[src/rtl/ram_port_arbiter.sv]
// Shares one single-port read-first RAM between a fetch port and a load/store port, with RMW for sub-word stores.
// Optional round-robin arbitration under contention: define RAM_ARB_ROUND_ROBIN_EN.
module ram_port_arbiter #(
    parameter int MEM_WORDS  = 64,
    parameter int ADDR_WIDTH = 32
) (
    input  logic                  clk,
    input  logic                  rstn,
    input  logic                  instr_req_i,
    input  logic [ADDR_WIDTH-1:0] instr_addr_i,
    output logic                  instr_gnt_o,
    output logic                  instr_rvalid_o,
    output logic [31:0]           instr_rdata_o,
    output logic                  instr_err_o,
    input  logic                  data_req_i,
    input  logic                  data_we_i,
    input  logic [3:0]            data_be_i,
    input  logic [ADDR_WIDTH-1:0] data_addr_i,
    input  logic [31:0]           data_wdata_i,
    output logic                  data_gnt_o,
    output logic                  data_rvalid_o,
    output logic [31:0]           data_rdata_o,
    output logic                  data_err_o,
    output logic                  ram_we_o,
    output logic [ADDR_WIDTH-1:0] ram_addr_o,
    output logic [31:0]           ram_din_o,
    input  logic [31:0]           ram_dout_i
);

    typedef enum logic [1:0] {IDLE, RMW_WR, RESP} state_t;

    // In-flight response: owner port, error flag, and whether rdata comes from the RAM.
    typedef struct packed {
        logic vld;
        logic own_data;
        logic err;
        logic rd;
    } resp_t;

    typedef struct packed {
        logic [ADDR_WIDTH-1:0] addr;
        logic [3:0]            be;
        logic [31:0]           wdata;
    } rmw_t;

    state_t state_q, state_d;
    resp_t  resp_q, resp_d;
    rmw_t   rmw_q, rmw_d;

    logic        can_grant, data_first, gnt_data, gnt_instr;
    logic        data_err, instr_err, be_full, be_none, rmw_start;
    logic [31:0] merged;

    function automatic logic addr_bad(input logic [ADDR_WIDTH-1:0] a);
        return (a[1:0] != 2'b00) ||
               ({2'b00, a[ADDR_WIDTH-1:2]} >= ADDR_WIDTH'(MEM_WORDS));
    endfunction

    assign can_grant = rstn && (state_q != RMW_WR);
    assign gnt_data  = can_grant && data_req_i && (data_first || !instr_req_i);
    assign gnt_instr = can_grant && instr_req_i && !gnt_data;
    assign data_err  = addr_bad(data_addr_i);
    assign instr_err = addr_bad(instr_addr_i);
    assign be_full   = (data_be_i == 4'b1111);
    assign be_none   = (data_be_i == 4'b0000);
    assign rmw_start = gnt_data && data_we_i && !data_err && !be_full && !be_none;

`ifdef RAM_ARB_ROUND_ROBIN_EN
    logic prio_data_q, prio_data_d;

    // Pointer moves to the loser only when both ports actually competed for a grant.
    always_comb begin
        prio_data_d = prio_data_q;
        if (can_grant && data_req_i && instr_req_i)
            prio_data_d = !prio_data_q;
    end

    always_ff @(posedge clk) begin
        if (!rstn) prio_data_q <= 1'b1;
        else       prio_data_q <= prio_data_d;
    end

    assign data_first = prio_data_q;
`else
    assign data_first = 1'b1;
`endif

    always_comb begin
        merged = '0;
        for (int i = 0; i < 4; i++)
            merged[8*i +: 8] = rmw_q.be[i] ? rmw_q.wdata[8*i +: 8] : ram_dout_i[8*i +: 8];
    end

    always_comb begin
        state_d    = state_q;
        resp_d     = '0;
        rmw_d      = rmw_q;
        ram_we_o   = 1'b0;
        ram_addr_o = '0;
        ram_din_o  = '0;
        case (state_q)
            RMW_WR: begin
                ram_we_o        = 1'b1;
                ram_addr_o      = rmw_q.addr;
                ram_din_o       = merged;
                resp_d.vld      = 1'b1;
                resp_d.own_data = 1'b1;
                state_d         = RESP;
            end
            default: begin
                state_d = IDLE;
                if (gnt_data) begin
                    ram_addr_o = data_addr_i;
                    ram_din_o  = data_wdata_i;
                    ram_we_o   = data_we_i && !data_err && be_full;
                    if (rmw_start) begin
                        // Read the old word now; the merged write goes out next cycle.
                        state_d     = RMW_WR;
                        rmw_d.addr  = data_addr_i;
                        rmw_d.be    = data_be_i;
                        rmw_d.wdata = data_wdata_i;
                    end else begin
                        resp_d.vld      = 1'b1;
                        resp_d.own_data = 1'b1;
                        resp_d.err      = data_err;
                        resp_d.rd       = !data_we_i && !data_err;
                    end
                end else if (gnt_instr) begin
                    ram_addr_o      = instr_addr_i;
                    resp_d.vld      = 1'b1;
                    resp_d.own_data = 1'b0;
                    resp_d.err      = instr_err;
                    resp_d.rd       = !instr_err;
                end
            end
        endcase
        if (!rstn)
            ram_we_o = 1'b0;
    end

    always_ff @(posedge clk) begin
        if (!rstn) begin
            state_q <= IDLE;
            resp_q  <= '0;
            rmw_q   <= '0;
        end else begin
            state_q <= state_d;
            resp_q  <= resp_d;
            rmw_q   <= rmw_d;
        end
    end

    assign data_gnt_o     = gnt_data;
    assign instr_gnt_o    = gnt_instr;
    assign data_rvalid_o  = resp_q.vld && resp_q.own_data;
    assign instr_rvalid_o = resp_q.vld && !resp_q.own_data;
    assign data_err_o     = data_rvalid_o && resp_q.err;
    assign instr_err_o    = instr_rvalid_o && resp_q.err;
    assign data_rdata_o   = (data_rvalid_o && resp_q.rd) ? ram_dout_i : '0;
    assign instr_rdata_o  = (instr_rvalid_o && resp_q.rd) ? ram_dout_i : '0;

endmodule

[config.mk]
export PLATFORM = ihp-sg13g2
export DESIGN_NAME = ram_port_arbiter
export DESIGN_NICKNAME = d
export VERILOG_FILES = /design/src/rtl/ram_port_arbiter.sv
export SDC_FILE = /design/constraint.sdc
export NUM_CORES = 1
export LEC_CHECK = 0
export BUFFER_PORTS_ARGS = -buffer_cell sg13g2_buf_2
export CAP_MARGIN = 20
export CORE_UTILIZATION = 52
export DETAILED_ROUTE_END_ITERATION = 6
export PLACE_DENSITY = 0.89
export SLEW_MARGIN = 20
export SYNTH_ARGS = -nofsm -noshare
export SYNTH_HDL_FRONTEND = slang
export SYNTH_SLANG_ARGS = --single-unit
[constraint.sdc]
create_clock -name clk -period 3.4 [get_ports clk]
set_clock_uncertainty 0.1 [all_clocks]
set_input_delay 0.34 -clock clk [delete_from_list [all_inputs] [get_ports clk]]
set_output_delay 0.34 -clock clk [all_outputs]
set_load 0.005 [all_outputs]
Yosys cells after proc, flatten, opt, wreduce, memory -nomap -nowiden
Cells that the tools add are included.
- flip-flop bits (word level): 74
- input port bits: 137
- output and inout port bits: 135
- order comparisons: 2
- equal/unequal tests: 3
- mux-type cells: 21
- bitwise operators: 3
- reduce and logical (&&, ||, !) cells: 32
- operator list (kind ; count):
    two-way mux 32 bit ; 7
    >= comparator 30 x 7 -> 1 bit, second input constant ; 2
    two-way mux 8 bit ; 4
    logical AND 1 bit ; 17
    two-way mux 4 bit ; 3
    zero test 1 bit ; 7
    two-way mux 1 bit ; 5
    equality test 4 bit, second input constant ; 1
    zero test 4 bit ; 1
    two-way mux 2 bit ; 2
    nonzero test 2 bit ; 2
    NOT 1 bit ; 3
    AND reduction 3 bit ; 1
    OR reduction 3 bit ; 1
    equality test 2 x 1 -> 1 bit, second input constant ; 1
    logical OR 1 bit ; 2
    != test 2 x 1 -> 1 bit, second input constant ; 1
    OR reduction 2 bit ; 1

Depth between registers and ports, before layout
Gate-level depths: netlist (run 1).
- depth after elaboration: 10
- gate-level depth with buffers: 9
- gate-level depth less buffers: 5

Least setup slack after synthesis (run 1)
Ideal clock, no wire load.
- path type: in2out
- start point: in rstn
- end point: out ram_addr_o[25]
- arrival time: 1008 ps
- required time: 2960 ps
- setup slack: 1952 ps
- stages on the path: 6
- path buffers: 2
- cells stage by stage: inv_1 > nor4_1 > buf_1 > buf_1 > a22oi_1 > o21ai_1
- word-level cells in the longest chain between the ends: 7
- elaborated cells between the ends (all ways): 8
- RTL lines (what ; line ; source):
    start: declaration ; 8 ; input logic rstn,
    logical AND 1 bit * ; 59 ; assign can_grant = rstn && (state_q != RMW_WR);
    logical AND 1 bit ; 60 ; assign gnt_data = can_grant && data_req_i && (data_first || !instr_req_i);
    zero test 1 bit ; 61 ; assign gnt_instr = can_grant && instr_req_i && !gnt_data;
    logical AND 1 bit * ; 61 ;
    net instr_gnt_o ; 11 ; output logic instr_gnt_o,
    two-way mux 32 bit * ; 128 ; end else if (gnt_instr) begin
    two-way mux 32 bit * ; 112 ; if (gnt_data) begin
    two-way mux 32 bit * ; 101 ; case (state_q)
    end: declaration ; 25 ; output logic [ADDR_WIDTH-1:0] ram_addr_o,
The timed path passes the listed nets; every way through them passes the cells marked *.

Worst setup path in the final report (run 1)
- start point: reg state_q[1]
- end point: out ram_din_o[20]
- word-level cells in the longest chain between the ends: 5
- elaborated cells between the ends (all ways): 6
- RTL lines (what ; line ; source):
    start: declaration ; 46 ; state_t state_q, state_d;
    start signal: assignment ; 147 ; state_q <= state_d;
    != test 2 x 1 -> 1 bit ; 59 ;
    logical AND 1 bit ; 59 ;
    logical AND 1 bit ; 60 ;
    two-way mux 32 bit ; 112 ;
    two-way mux 32 bit * ; 101 ;
    end: declaration ; 26 ; output logic [31:0] ram_din_o,
Every way passes the cells marked *; elsewhere a longest branch is shown, timed or not.

==> results of run 1 <==
## kinds of logic (layout without fill, tap and decap cells)
kind of cell,Yosys count,count (layout)
mux,32,32
other cells,1,74
flops,74,74
simple gates,217,217
buf+inv,120,427
compound gates,143,143
## sequential cells by signal, summed over array words and instances, names as in the netlist
signal	cells
resp_q	4
rmw_q	68
state_q	2
## layout make-up
type / instances / share of cell area
multi-input cells: 392 / 0.334
inverters: 69 / 0.0317
repair buffers: 335 / 0.247
flip-flops and latches: 74 / 0.306
tie cells: 74 / 0.0454
clock buffers: 17 / 0.0331
clock inverters: 6 / 0.00276
## critical path, cell delays in order, from the launching register on
cell and delay, ps:
dfrbpq_1 180, nand2b_1 130, nand3_1 240, inv_1 200
buf_1 200, buf_1 210, buf_1 220, a22oi_1 120
inv_1 40, buf_2 80
## cell usage after synthesis, drive strengths merged
cell     n  area, um^2
or2      1        9.07
nand2   44         319
and2    69         626
nand4    3        32.7
nor3    27         245
nor4    15         207
nand3b   1        12.7
tiehi    1        7.26
o21ai   35         318
nand2b  43         390
dfrbpq  74        3630
a22oi   65         705
buf     51         439
inv     69         376
mux2    32         581
and4     1        14.5
nor2b    3        27.2
nand3    3        27.2
nor2     7        50.8
a21oi   43         390
## layer usage
layer | track usage | share of wire | vias up
Metal3 | 0.198 | 0.48 | 154
Metal4 | 0.00259 | 0.035 | 0
Metal2 | 0.275 | 0.49 | 2250
Metal1 | - | - | 2718
Metal5 | 0 | 0 | -
## worst max-delay path by stage
stage / startpoint / end / slack (ps) / cells after the start
2_1_floorplan: rstn / ram_addr_o[25] / 1950 / 6
3_3_place_gp: rstn / ram_addr_o[11] / 1250 / 8
3_5_place_dp: rstn / ram_addr_o[6] / 1220 / 8
4_1_cts: state_q[1]$_SDFF_PN0_ / ram_din_o[22] / 1000 / 9
5_1_grt: state_q[1]$_SDFF_PN0_ / ram_din_o[20] / 820 / 9
6_report: state_q[1]$_SDFF_PN0_ / ram_din_o[20] / 1010 / 9
## through the flow
step / area, um^2 / power [W] / hold WS (ps)
floorplan: 8930 / 0.00125 / 160
global placement: 11400 / 0.00136 / 172
detailed placement: 11400 / 0.00137 / 176
CTS: 11800 / 0.00195 / 84.6
global route: 11800 / 0.00201 / 70.2
finish: 11800 / 0.00195 / 99.5
## power by group through the flow
stage                     logic (W)  registers (W)  clock network, W
final                      0.000178        0.00118          0.000588
after global routing       0.000194        0.00118          0.000633
after CTS                  0.000174        0.00118          0.000599
after detailed placement   0.000174        0.00119                 0
after global placement     0.000171        0.00119                 0
after floorplan           0.0000621        0.00119                 0
==> results by group, run 1 <==
Floorplan
  – Core Area: between 0.015 and 0.02 mm^2
  – Rows: 33
  – Initial core utilization: 0.532
  – # IOs: about 270
  – # Taps: 0
  – Die X: between 150 and 200 um
  – DIE HEIGHT: between 150 and 200 um
  – Die area: ~0.026 mm^2

Flow run
  – # Max-Cap Violations: 0

Global routing
  – Antenna violations before repair: 0
  – GRT Resource Usage Total: 0.117
  – First-pass GRT wire length: about 36000 um
  – Pin count of the biggest net entering global routing: 17
  – Vias in the first global route: between 5000 and 6000
  – Gr ovfl total: 0

Power
  – Clk pwr share: 0.302
  – P per Cell Area: 164 mW/mm^2
  – VDD IR max: 0.00614 V
  – Internal power: between 0.0015 and 0.002 W
  – Net switching fraction of the power: 0.165
  – Seq pwr share: 0.606
  – Leakage: ~320 nW
  – Comb pwr share: 0.091
  – Psw: 0.000322 W

Detailed routing
  – Initial DRC count: around 270
  – Metal3 wire len: 11200 um
  – DRT Pass-1 Iters: 4
  – DRC viols: 0
  – Wire per inst: about 24 um
  – DRT antenna net count: 0
  – Vias after detailed routing: between 5000 and 6000
  – Via density: approximately 5.3
  – WL Metal4: 817 um
  – Final WL: approximately 23000 um
  – Metal2 wire length: 11500 um

Synthesis
  – Main combinational cell family by area after synthesis: simple AND/OR/NAND/NOR gates
  – XOR/XNOR Fraction of Synth Area: 0
  – Syn. warnings: 1
  – Simple-gate share of the synthesized area: 0.233
  – Multiplexer share of the synthesized area: 0.0691
  – Post-synthesis cell area: between 0.008 and 0.009 mm^2
  – Seq cells post-synth: 74
  – Complex-gate fraction of the synthesized area: 0.168
  – Syn_area_per_cell: roughly 14 um^2
  – Netlist cell types: 24
  – Sequential share of the synthesized area: 0.431
  – Mapped Cells: around 590

Timing
  – Min Tclk post-route: ~2400 ps
  – Final setup margin: around 1000 ps
  – Pins over their fanout limit: 1
  – Count of final setup violators: 0
  – Slew Limit Fails: 0
  – RSZ-0062 raised after global routing: no
  – Slew headroom: 0.727
  – Final Hold Viols: 0
  – Setup TNS Final: 0 ps
  – Worst Max-Slew Pin Slew: 684 ps
  – Maximum clock rate: 418 MHz
  – Final period util: 0.704

Critical path
  – Crit path max fanout: 8
  – R2R Setup Slk: roughly 1600 ps
  – Reg2reg end: rmw_q[42]$_SDFFE_PN0P_
  – R2R depth: 8
  – RR Startpoint: state_q[1]$_SDFF_PN0_
  – Crit Path Category: reg -> out
  – CP Capture Type: output pin
  – Required time of the critical path: approximately 3000 ps
  – Critical Path AT: approximately 2000 ps
  – Crit start category: flip-flop

CTS
  – Sink Count: 74
  – Longest Clk Path Bufs: 2
  – Total CTS buffers: 17
  – Total setup buffers inserted after CTS: 0
  – Clock Root Buffer: buf_4
  – CTS tree: built
  – Clk Latency, worst-skew pair: 320 ps
  – Cts hold-fix bufs: 0
  – Post-CTS sizing: 0
  – Clk pin slew, worst setup/hold paths: ~30 ps
  – Number of H-tree levels: 4

Worst hold path
  – Min-delay worst type: in -> reg
  – Hold Path Origin: data_wdata_i[2]
  – Hold path endpoint: rmw_q[2]$_SDFFE_PN0P_
  – Hold Path Stages: 3

Placement
  – Placed cells: 944
  – Post-DP HPWL: about 20000 um
  – Gp weighted congestion: between 0.6 and 0.7
  – IO Port Bufs: between 200 and 300
  – Pre-CTS WS: 1220 ps

Cells and area
  – Post-Layout Cell Count: between 900 and 1000
  – Final nets: 1100
  – Area of the multi-input gates: ~0.0040 mm^2
  – Fillers: about 760
  – Commonest non-fill, non-tap cell in the layout: buf_2
  – Most frequent cells in the layout: buf_2, inv_1, dfrbpq_1, tiehi, and2_1
  – Layout cell share with drive strength beyond 1: 0.302
  – Sequential cell area: 0.00363 mm^2
  – # diodes: 0
  – Final Util: 0.749
  – P&R area growth vs syn: 40.9%

Outcome
  – Failing checks: max-fanout violations
  – Status: finished with violations
Note: power is estimated with default switching activity, not from simulation.
==> run 2, diff against run 1 <==
--- a/config.mk
+++ b/config.mk
@@ -5,11 +5,12 @@
 export SDC_FILE = /design/constraint.sdc
 export NUM_CORES = 1
 export LEC_CHECK = 0
+export ABC_AREA = 1
 export BUFFER_PORTS_ARGS = -buffer_cell sg13g2_buf_2
 export CAP_MARGIN = 20
-export CORE_UTILIZATION = 52
+export CORE_UTILIZATION = 45
 export DETAILED_ROUTE_END_ITERATION = 6
-export PLACE_DENSITY = 0.89
+export PLACE_DENSITY = 0.79
 export SLEW_MARGIN = 20
 export SYNTH_ARGS = -nofsm -noshare
 export SYNTH_HDL_FRONTEND = slang
==> constraint.sdc (replaced) <==
create_clock -name clk -period 2 [get_ports clk]
set_clock_uncertainty 0.1 [all_clocks]
set_input_delay 0.2 -clock clk [delete_from_list [all_inputs] [get_ports clk]]
set_output_delay 0.2 -clock clk [all_outputs]
set_load 0.005 [all_outputs]
==> run 2 against run 1 <==
The run still ends with max-fanout violations unresolved; worst hold slack lost 61 ps; register-to-register slack worse by 1300 ps; clock power increased to 2.9 times the previous value; total power rose by 110%; critical path depth increased by 1; worst setup slack got worse by 750 ps; design area rose by 14%; flip-flop and latch count did not move; sequential power rose by 70%; count of clock-buffer cells in the layout did not move; critical path type unchanged; largest power group unchanged.
==> results by group, run 2 <==
Outcome
  – Status: finished with violations (unchanged)
  – Failing checks: max-fanout violations (unchanged)

Placement
  – Post-DP HPWL: 23000 um (was 19900 um)
  – IO Port Bufs: 271 (unchanged)
  – Placement Cell Area: 0.0127 mm^2 (was 0.0114 mm^2)
  – Gp weighted congestion: 0.614 (was 0.625)

CTS
  – Clk pin slew, worst setup/hold paths: 30 ps (about the same)
  – Total CTS buffers: 17 (unchanged)
  – Sink Count: 74 (unchanged)
  – Longest Clk Path Bufs: 2 (unchanged)
  – Number of H-tree levels: 4 (unchanged)
  – Cts hold-fix bufs: 0 (unchanged)
  – Clock Root Buffer: buf_8 (was buf_4)
  – CTS tree: built (unchanged)
  – Clk Latency, worst-skew pair: 300 ps (was 320 ps)

Critical path
  – CP Capture Type: output pin (unchanged)
  – Worst setup path end: ram_addr_o[10] (was ram_din_o[20])
  – Reg2reg end: rmw_q[20]$_SDFFE_PN0P_ (was rmw_q[42]$_SDFFE_PN0P_)
  – Crit start category: flip-flop (unchanged)
  – RR Startpoint: state_q[0]$_SDFF_PP0_ (was state_q[1]$_SDFF_PN0_)
  – R2R Setup Slk: 340 ps (was 1590 ps)
  – R2R depth: 9 (was 8)
  – Crit Path Category: reg -> out (unchanged)
  – Worst Setup SP: state_q[0]$_SDFF_PP0_ (was state_q[1]$_SDFF_PN0_)
  – Critical Path AT: 1450 ps (was 1950 ps)
  – Crit path max fanout: 8 (unchanged)
  – Required time of the critical path: 1700 ps (was 2960 ps)

Cells and area
  – Final instance area: 0.0135 mm^2 (was 0.0118 mm^2)
  – Most frequent cells in the layout: buf_2, nand2_1, inv_1 (was buf_2, inv_1, dfrbpq_1, tiehi, and2_1)
  – P&R area growth vs syn: 40.8% (was 40.9%)
  – Layout cell share with drive strength beyond 1: 0.246 (was 0.302)
  – Largest regs: rmw_q x68, resp_q x4, state_q x2 (unchanged)
  – # diodes: 0 (unchanged)
  – Largest Register: rmw_q (unchanged)
  – Max FFs per register: 68 (unchanged)
  – Commonest non-fill, non-tap cell in the layout: buf_2 (unchanged)
  – Final nets: 1361 (was 1100)

Global routing
  – First-pass GRT wire length: 41800 um (was 35600 um)
  – Antenna violations before repair: 0 (unchanged)
  – Gr ovfl total: 0 (unchanged)
  – GRT Resource Usage Total: 0.110 (was 0.117)
  – Pin count of the biggest net entering global routing: 17 (unchanged)
  – Vias in the first global route: 6409 (was 5342)

Detailed routing
  – Via density: 5.04 (was 5.30)
  – Initial DRC count: 332 (was 267)
  – DRT antenna net count: 0 (unchanged)
  – Final WL: 27200 um (was 23500 um)
  – DRT Pass-1 Iters: 4 (unchanged)
  – Wire per inst: 22.2 um (was 24.3 um)
  – Vias after detailed routing: 6183 (was 5122)
  – DRC viols: 0 (unchanged)

Synthesis
  – Mapped Cells: 833 (was 587)
  – Syn_area_per_cell: 11.5 um^2 (was 14.3 um^2)
  – Most instantiated cells after synthesis: nand2_1, inv_1, nor2_1 (was dfrbpq_1, and2_1, inv_1)
  – Netlist cell types: 22 (was 24)
  – Sequential share of the synthesized area: 0.377 (was 0.431)
  – Post-synth top area share: 0.377 (was 0.431)
  – Syn. warnings: 1 (unchanged)
  – Seq cells post-synth: 74 (unchanged)
  – Top_reg_cell synth: dfrbpq_1 (unchanged)
  – Area contributors post-synth: dfrbpq_1, nand2_1, inv_1, nor2_1, nand3_1 (was dfrbpq_1, a22oi_1, and2_1, mux2_1, a21oi_1)
  – Post-synthesis cell area: 0.00962 mm^2 (was 0.00840 mm^2)
  – Count leader, synth: nand2_1 (was dfrbpq_1)
  – Largest area contributor in the netlist: dfrbpq_1 (unchanged)

Timing
  – Final period util: 0.874
  – Min Tclk post-route: around 1700 ps
  – Final Hold Viols: 0 (unchanged)
  – Pins over their fanout limit: 1 (unchanged)
  – Slew headroom: 0.842 (was 0.727)
  – Slew Limit Fails: 0 (unchanged)
  – Setup TNS Final: 0 ps (unchanged)
  – Maximum clock rate: between 500 and 600 MHz
  – RSZ-0062 raised after global routing: no (unchanged)
  – Worst Max-Slew Pin Slew: 396 ps (was 684 ps)
  – Count of final setup violators: 0 (unchanged)

Worst hold path
  – Min-delay worst type: in -> reg (unchanged)
  – Hold Path Origin: data_we_i (was data_wdata_i[2])

Floorplan
  – Die X: 181 um (was 162 um)
  – Core Area: 0.0210 mm^2 (was 0.0158 mm^2)
  – # Taps: 0 (unchanged)
  – Initial core utilization: 0.459 (was 0.532)
  – # IOs: 272 (unchanged)
  – Rows: 38 (was 33)
  – DIE HEIGHT: 181 um (was 162 um)
  – Die area: 0.0328 mm^2 (was 0.0263 mm^2)

Power
  – P per Cell Area: 300 mW/mm^2 (was 164 mW/mm^2)
  – Leakage: 537 nW (was 316 nW)
  – VDD IR max: 0.0124 V (was 0.00614 V)

Flow run
  – # Max-Cap Violations: 0 (unchanged)
-- run 2: critical path: stages, from the launching register on --
cell      delay (ps)
dfrbpq_1         160
nor2b_2           90
nor2b_2           60
nand2_1           80
buf_2            150
inv_2             90
buf_1            120
buf_1            170
nand2_1           90
nand3_1           50
buf_2             80
-- run 2: repair_timing --
action | in CTS | in global routing
setup endpoints to repair | 12 | 31
resized for setup | 1 | 1
pin swaps | 0 | 0
setup buffers | 0 | 1
-- run 2: layout make-up --
class,instances,area [um^2]
sequential,74,3630
fill,1168,7420
clock inverter,6,32.7
tie,74,537
clock buffer,17,749
timing repair buffer,357,3110
multi-input combinational,582,4840
inverter,118,644
-- run 2: per-stage QoR --
step	total power [W]	util	hold slack, ps	worst slack (ps)	cells
final	0.00406	0.646	39.0	252	1228
after floorplan	0.00217	-	164	773	906
after global routing	0.00418	0.646	35.6	88.9	1228
after detailed placement	0.00236	0.608	175	212	1204
after global placement	0.00235	0.608	173	263	1204
after CTS	0.00407	0.646	35.9	41.5	1227
-- run 2: how the worst min path moves through the flow --
stage | endpoint | slack [ps] | cells after the start
after global placement | rmw_q[58]$_SDFFE_PN0P_ | 170 | 1
after global routing | resp_q[0]$_SDFF_PP0_ | 40 | 4
after detailed placement | rmw_q[58]$_SDFFE_PN0P_ | 170 | 1
after CTS | resp_q[0]$_SDFF_PP0_ | 40 | 4
after floorplan | rmw_q[46]$_SDFFE_PN0P_ | 160 | 1
final | resp_q[0]$_SDFF_PP0_ | 40 | 4
-- run 2: logic make-up after synthesis --
group | count (synthesis) | synth area share
AO/OA/AOI/OAI | 36 | 0.0339
buffers and inverters | 176 | 0.119
flip-flops | 74 | 0.377
other | 1 | 0.000754
AND/OR/NAND/NOR | 546 | 0.469
-- run 2: metal layers --
layer | part of all wire | GRT usage | routed length, um
Metal5 | 0.00062 | 0 | 17
Metal4 | 0.019 | 0 | 507
Metal2 | 0.51 | 0.267 | 14000
Metal3 | 0.47 | 0.181 | 12700
-- run 2: power breakdown --
group / total [W] / switching (W) / internal, W
sequential: 0.00201 / 0.00000105 / 0.00201
combinational: 0.000336 / 0.000187 / 0.000149
clock: 0.00171 / 0.000510 / 0.00120
